$ cat src/rtl/wb_gpio_ctrl.sv
// Wishbone-slave GPIO controller: OUT/OE/IEN registers, synchronised IN,
// sticky rising-edge STAT (W1C) and user_irq[0] = |(STAT & IEN).
// Optional feature macro: GPIO_TOGGLE_EN adds write-only TGL_LO/HI at 0x28/0x2C.
module wb_gpio_ctrl #(
  parameter logic [31:0] BASE_ADDR = 32'h3000_0000,
  parameter int unsigned N_IO      = 38
) (
  input  logic            wb_clk_i,
  input  logic            wb_rst_i,
  input  logic            wbs_stb_i,
  input  logic            wbs_cyc_i,
  input  logic            wbs_we_i,
  input  logic [3:0]      wbs_sel_i,
  input  logic [31:0]     wbs_adr_i,
  input  logic [31:0]     wbs_dat_i,
  output logic            wbs_ack_o,
  output logic [31:0]     wbs_dat_o,
  input  logic [N_IO-1:0] io_in,
  output logic [N_IO-1:0] io_out,
  output logic [N_IO-1:0] io_oeb,
  output logic [2:0]      user_irq
);

  localparam int unsigned AW = 32;
  localparam int unsigned IW = 6;

  logic [N_IO-1:0] out_q, out_d;
  logic [N_IO-1:0] oe_q, oe_d;
  logic [N_IO-1:0] ien_q, ien_d;
  logic [N_IO-1:0] stat_q, stat_d;
  logic [N_IO-1:0] s1_q, s1_d;
  logic [N_IO-1:0] s2_q, s2_d;
  logic [N_IO-1:0] s3_q, s3_d;
  logic            ack_q, ack_d;
  logic [AW-1:0]   dat_q, dat_d;

  logic            req;
  logic            wr;
  logic [IW-1:0]   idx;
  logic [31:0]     bmask;
  logic [N_IO-1:0] wmask;
  logic [N_IO-1:0] wdata;
  logic [N_IO-1:0] stat_clr;
  logic [N_IO-1:0] rsel;
  logic [63:0]     rwide;
  logic [31:0]     rdata;
  logic            unused_adr;

  assign unused_adr = ^wbs_adr_i[1:0];

  // Bus decode, register next-state, read mux and input synchroniser
  always_comb begin
    out_d    = out_q;
    oe_d     = oe_q;
    ien_d    = ien_q;
    stat_clr = '0;
    rsel     = '0;

    req   = wbs_cyc_i & wbs_stb_i & (wbs_adr_i[31:8] == BASE_ADDR[31:8]) & ~ack_q;
    wr    = req & wbs_we_i;
    idx   = wbs_adr_i[7:2];
    bmask = {{8{wbs_sel_i[3]}}, {8{wbs_sel_i[2]}}, {8{wbs_sel_i[1]}}, {8{wbs_sel_i[0]}}};
    // Odd word index addresses the HI half; bits beyond N_IO fall away in the cast
    wmask = idx[0] ? N_IO'({bmask, 32'h0})     : N_IO'({32'h0, bmask});
    wdata = idx[0] ? N_IO'({wbs_dat_i, 32'h0}) : N_IO'({32'h0, wbs_dat_i});

    if (wr) begin
      case (idx[5:1])
        5'd0: out_d = (out_q & ~wmask) | (wdata & wmask);
        5'd1: oe_d  = (oe_q  & ~wmask) | (wdata & wmask);
        5'd3: ien_d = (ien_q & ~wmask) | (wdata & wmask);
        5'd4: stat_clr = wdata & wmask;
`ifdef GPIO_TOGGLE_EN
        5'd5: out_d = out_q ^ (wdata & wmask);
`endif
        default: ;
      endcase
    end

    // A fresh edge in the same cycle as a clear keeps the bit set
    stat_d = (stat_q & ~stat_clr) | (s2_q & ~s3_q);

    case (idx[5:1])
      5'd0: rsel = out_q;
      5'd1: rsel = oe_q;
      5'd2: rsel = s2_q;
      5'd3: rsel = ien_q;
      5'd4: rsel = stat_q;
      default: rsel = '0;
    endcase
    rwide = 64'(rsel);
    rdata = idx[0] ? rwide[63:32] : rwide[31:0];

    ack_d = req;
    dat_d = (req & ~wbs_we_i) ? rdata : 32'h0;

    s1_d = io_in;
    s2_d = s1_q;
    s3_d = s2_q;
  end

  // State registers with synchronous reset
  always_ff @(posedge wb_clk_i) begin
    if (wb_rst_i) begin
      out_q  <= '0;
      oe_q   <= '0;
      ien_q  <= '0;
      stat_q <= '0;
      s1_q   <= '0;
      s2_q   <= '0;
      s3_q   <= '0;
      ack_q  <= 1'b0;
      dat_q  <= '0;
    end else begin
      out_q  <= out_d;
      oe_q   <= oe_d;
      ien_q  <= ien_d;
      stat_q <= stat_d;
      s1_q   <= s1_d;
      s2_q   <= s2_d;
      s3_q   <= s3_d;
      ack_q  <= ack_d;
      dat_q  <= dat_d;
    end
  end

  assign wbs_ack_o = ack_q;
  assign wbs_dat_o = dat_q;
  assign io_out    = out_q;
  assign io_oeb    = ~oe_q;
  assign user_irq  = {2'b00, |(stat_q & ien_q)};

endmodule

$ cat config.mk
export PLATFORM = ihp-sg13g2
export DESIGN_NAME = wb_gpio_ctrl
export DESIGN_NICKNAME = d
export VERILOG_FILES = /design/src/rtl/wb_gpio_ctrl.sv
export SDC_FILE = /design/constraint.sdc
export NUM_CORES = 1
export LEC_CHECK = 0
export BUFFER_PORTS_ARGS = -buffer_cell sg13g2_buf_2
export CAP_MARGIN = 5
export CORE_MARGIN = 24
export CORE_UTILIZATION = 56
export CTS_BUF_LIST = sg13g2_buf_4 sg13g2_buf_8 sg13g2_buf_16
export CTS_CLUSTER_DIAMETER = 120
export DETAILED_ROUTE_END_ITERATION = 6
export PLACE_DENSITY = 0.88
export SKIP_CTS_REPAIR_TIMING = 1
export SYNTH_ARGS = -nofsm -noshare
export SYNTH_HDL_FRONTEND = slang
export SYNTH_SLANG_ARGS = --single-unit
$ cat constraint.sdc
create_clock -name wb_clk_i -period 1.9 [get_ports wb_clk_i]
set_clock_uncertainty 0.05 [all_clocks]
set_input_delay 0 -clock wb_clk_i [delete_from_list [all_inputs] [get_ports wb_clk_i]]
set_output_delay 0 -clock wb_clk_i [all_outputs]
set_load 0.02 [all_outputs]
==> impl_results.md <==
- Critical Path AT: between 1.5 and 2 ns
- Clk sinks: about 300
- DRT iter0 DRCs: 757
- Fin util: between 70% and 80%
- Die span in x: between 200 and 300 µm
- DR pass1 iterations: 5
- Setup CP Type: flop to flop
- Largest stage delay on the critical path: approximately 0.29 ns
- Setup-failing EPs final: 0
- Reg-to-Reg End: oe_q[19]$_SDFFE_PP0P_
- R2R cell count: 7
- Largest net degree at the start of global routing: 9
- Routed vias: about 11000
- Cells after Synth: 1214
- Vias in the first global route: roughly 10000
- H-tree Lvls: 3
- Worst path slowest cell: buf_1
- Inst Count DP: 1748
- PwrDens: 461 nW/µm²
- Seq/Total Area, Yosys: 60.5%
- Ant diodes: 0
- Synth warn: 1
- CP Buf/Inv Count: 2
- Synth Register Bits: ~300
- Core Box Area: 42400 µm²
- GRT Overall Usage: between 10% and 20%
- DRT Metal2 WL: about 29000 µm
- Port-buffer cells: roughly 220
- Setup ws final: 0.159 ns
- Number of fill cells: 1729
- I/O pin cnt: approximately 220
- CP startpoint kind: flop
- CTS tree: done
- DIE HEIGHT: 256 µm
- Mapped Area: 24200 µm²
- Vias/cell: between 5 and 6
- RSZ-0062 raised after global routing: no
- Min-delay worst type: primary input to flop
- Worst-path maximum fanout: 8
- Max Freq: 0.574 GHz
- CTS root buffer: buf_8
- Max Root-Sink Buffers: 3
- CTS buffer count: 47
- Setup TNS: 0 ns
- Gpl congestion: between 0.5 and 0.6
- Worst-path clk slew: around 0.03 ns
- Least-Margin Pin Slew: roughly 0.47 ns
- Worst skew pair latency: about 0.30 ns
- Final std cells w/o fill: 1869
- MaxCap Viol Count: 0
- Full die area: between 60000 and 70000 µm²
- Max-fanout violation count: 0
- N_taps: 0
- Initial antenna violation count: 0
- Crit path cell chain: or2_1 -> nor4_2 -> buf_1 -> nand4_1 -> buf_1 -> mux2_1 -> nor2b_1
- Overflow after GRT: 0
- Final nets: between 1500 and 2000
- Most frequent CP cell: buf_1
- Hold Crit Depth: 3
- Critical Path End Type: flop
- Residual DRC: 0
- Crit path max-delay family: simple AND/OR/NAND/NOR gates
- ANT nets after route: 0
- Metal3 Wirelength: roughly 23000 µm
- Leakage: approximately 0.9 µW
- Fin. Hold Viols: 0
- HPWL Detailed: around 42000 µm
- Flop-to-flop setup slack: around 0.16 ns
- Final Max Slew Viols: 0
- Slew headroom: between 80% and 90%
- FP Rows: 54
- Min-Delay Endpoint: wbs_dat_o[3]$_SDFF_PP0_
- Peak supply drop: roughly 19000 µV
- R2R Path Start: wbs_ack_o$_SDFF_PP0_
- Dpl ws: roughly 0.24 ns
- Ys flop type: dfrbpq_1
- Post-synthesis average cell area: between 15 and 20 µm²
- Post-synthesis cell type count: 34
- Routed len/inst: slightly below 30 µm
- Min Tclk post-route: between 1.5 and 2 ns
- Worst Hold Launch: wbs_we_i
- Req. time, crit path: about 2 ns
- Drt total wl: around 56000 µm
- P&R area growth vs syn: 30.2%
- Tcrit/Tclk final: 91.6%
- Multi-input combinational cell area: slightly above 8000 µm²
- WL Metal4: approximately 3700 µm
- First-pass GRT wire length: 78700 µm
- FF+latch area: between 10000 and 15000 µm²
- Layout cell share with drive strength beyond 1: 15.1%
- Outcome: finished, final reports clean
- Initial Utilization: between 50% and 60%
==> synth_stat cells (9+ instances only) <==
cell,number,share of area [%]
nand2_1,41,1.2
nor2_1,16,0.48
inv_1,71,1.6
dfrbpq_1,299,61
nand2b_1,39,1.5
buf_4,11,0.66
a21oi_1,32,1.2
nor2b_1,224,8.4
nand3_1,9,0.34
and2_1,39,1.5
buf_1,52,1.6
buf_2,28,1.1
a221oi_1,44,2.6
mux2_1,114,8.6
a22oi_1,89,4.0
o21ai_1,44,1.7
nand4_1,16,0.72
nor4_1,12,0.54
==> cell type report <==
cell class                      instances  share of cell area [%]
Clock buffer                           50                    6.58
Inverter                               72                    1.25
Multi-Input combinational cell        746                    26.2
Sequential cell                       299                    46.5
Tie cell                              301                    6.93
Timing Repair Buffer                  401                    12.6
==> power breakdown <==
group	internal, µW	total (µW)	switching [µW]
Combinational	251	541	290
Clock	3470	5260	1790
Sequential	8680	8730	54.3
Total	12400	14500	2140
==> cells by family (layout without fill, tap and decap cells) <==
logic type,count (synthesis),in the layout,share of synthesized area (%)
other,2,301,0.0600
flip-flops,299,299,60.5
AO/OA/AOI/OAI,210,210,9.53
AND/OR/NAND/NOR,422,422,16.0
multiplexers,114,114,8.55
buffers and inverters,167,523,5.29
==> worst register-to-register path: stages (launching register included) <==
cell and delay [ns]:
dfrbpq_1 0.17, or2_1 0.11, nor4_2 0.28, buf_1 0.22, nand4_1 0.13, buf_1 0.29, mux2_1 0.22, nor2b_1 0.12
==> sequential cells by signal, summed over array words and instances (netlist names) <==
signal     count
ien_q         38
io_out        38
oe_q          38
s1_q          38
s2_q          38
s3_q          38
stat_q        38
wbs_ack_o      1
wbs_dat_o     32
==> metrics by stage <==
step           instance area, µm²  hold WS (ns)  power [µW]
3_5_place_dp                28300         0.104        9220
6_report                    31500        0.0314       14500
5_1_grt                     31500        0.0146       14800
4_1_cts                     30400        -0.223       14400
3_3_place_gp                28300         0.103        9200
2_1_floorplan               26400        0.0401        9040
==> per-layer routing <==
metal   track usage [%]  share of wire, %
Metal3             16.0                42
Metal2             26.4                51
Metal5                0             0.092
Metal4            0.983               6.8
==> worst max path at each step <==
stage,depth (start not counted),slack [ns],startpoint,end
after floorplan,8,0.48,wbs_ack_o$_SDFF_PP0_,ien_q[0]$_SDFFE_PP0P_
after global placement,7,0.28,wbs_ack_o$_SDFF_PP0_,ien_q[18]$_SDFFE_PP0P_
after detailed placement,7,0.24,wbs_ack_o$_SDFF_PP0_,oe_q[16]$_SDFFE_PP0P_
after CTS,7,0.21,wbs_ack_o$_SDFF_PP0_,ien_q[19]$_SDFFE_PP0P_
after global routing,7,0.1,wbs_ack_o$_SDFF_PP0_,oe_q[17]$_SDFFE_PP0P_
final,7,0.16,wbs_ack_o$_SDFF_PP0_,oe_q[19]$_SDFFE_PP0P_
==> layout by cell type, fill, tap and decap left out <==
cell type      instances
a22oi_1               89
and3_1                 2
tielo                  2
and2_1                39
or2_1                  3
inv_2                  1
dlygate4sd3_1         71
buf_2                224
a21o_1                 1
and3_2                 1
a21oi_1               32
nor4_1                12
tiehi                299
nor2b_1              224
mux2_1               114
buf_1                106
nor2_2                 2
nand2b_1              39
buf_8                  9
nor3_2                 3
nand3b_1               3
inv_1                 71
or4_1                  1
nor4_2                 2
buf_16                41
nand3_1                9
nand4_1               16
nor3_1                 4
or3_1                  3
o21ai_1               44
a221oi_1              44
and4_1                 2
nand2_1               41
nor2_1                16
dfrbpq_1             299
Note: power is estimated with default switching activity, not from simulation.
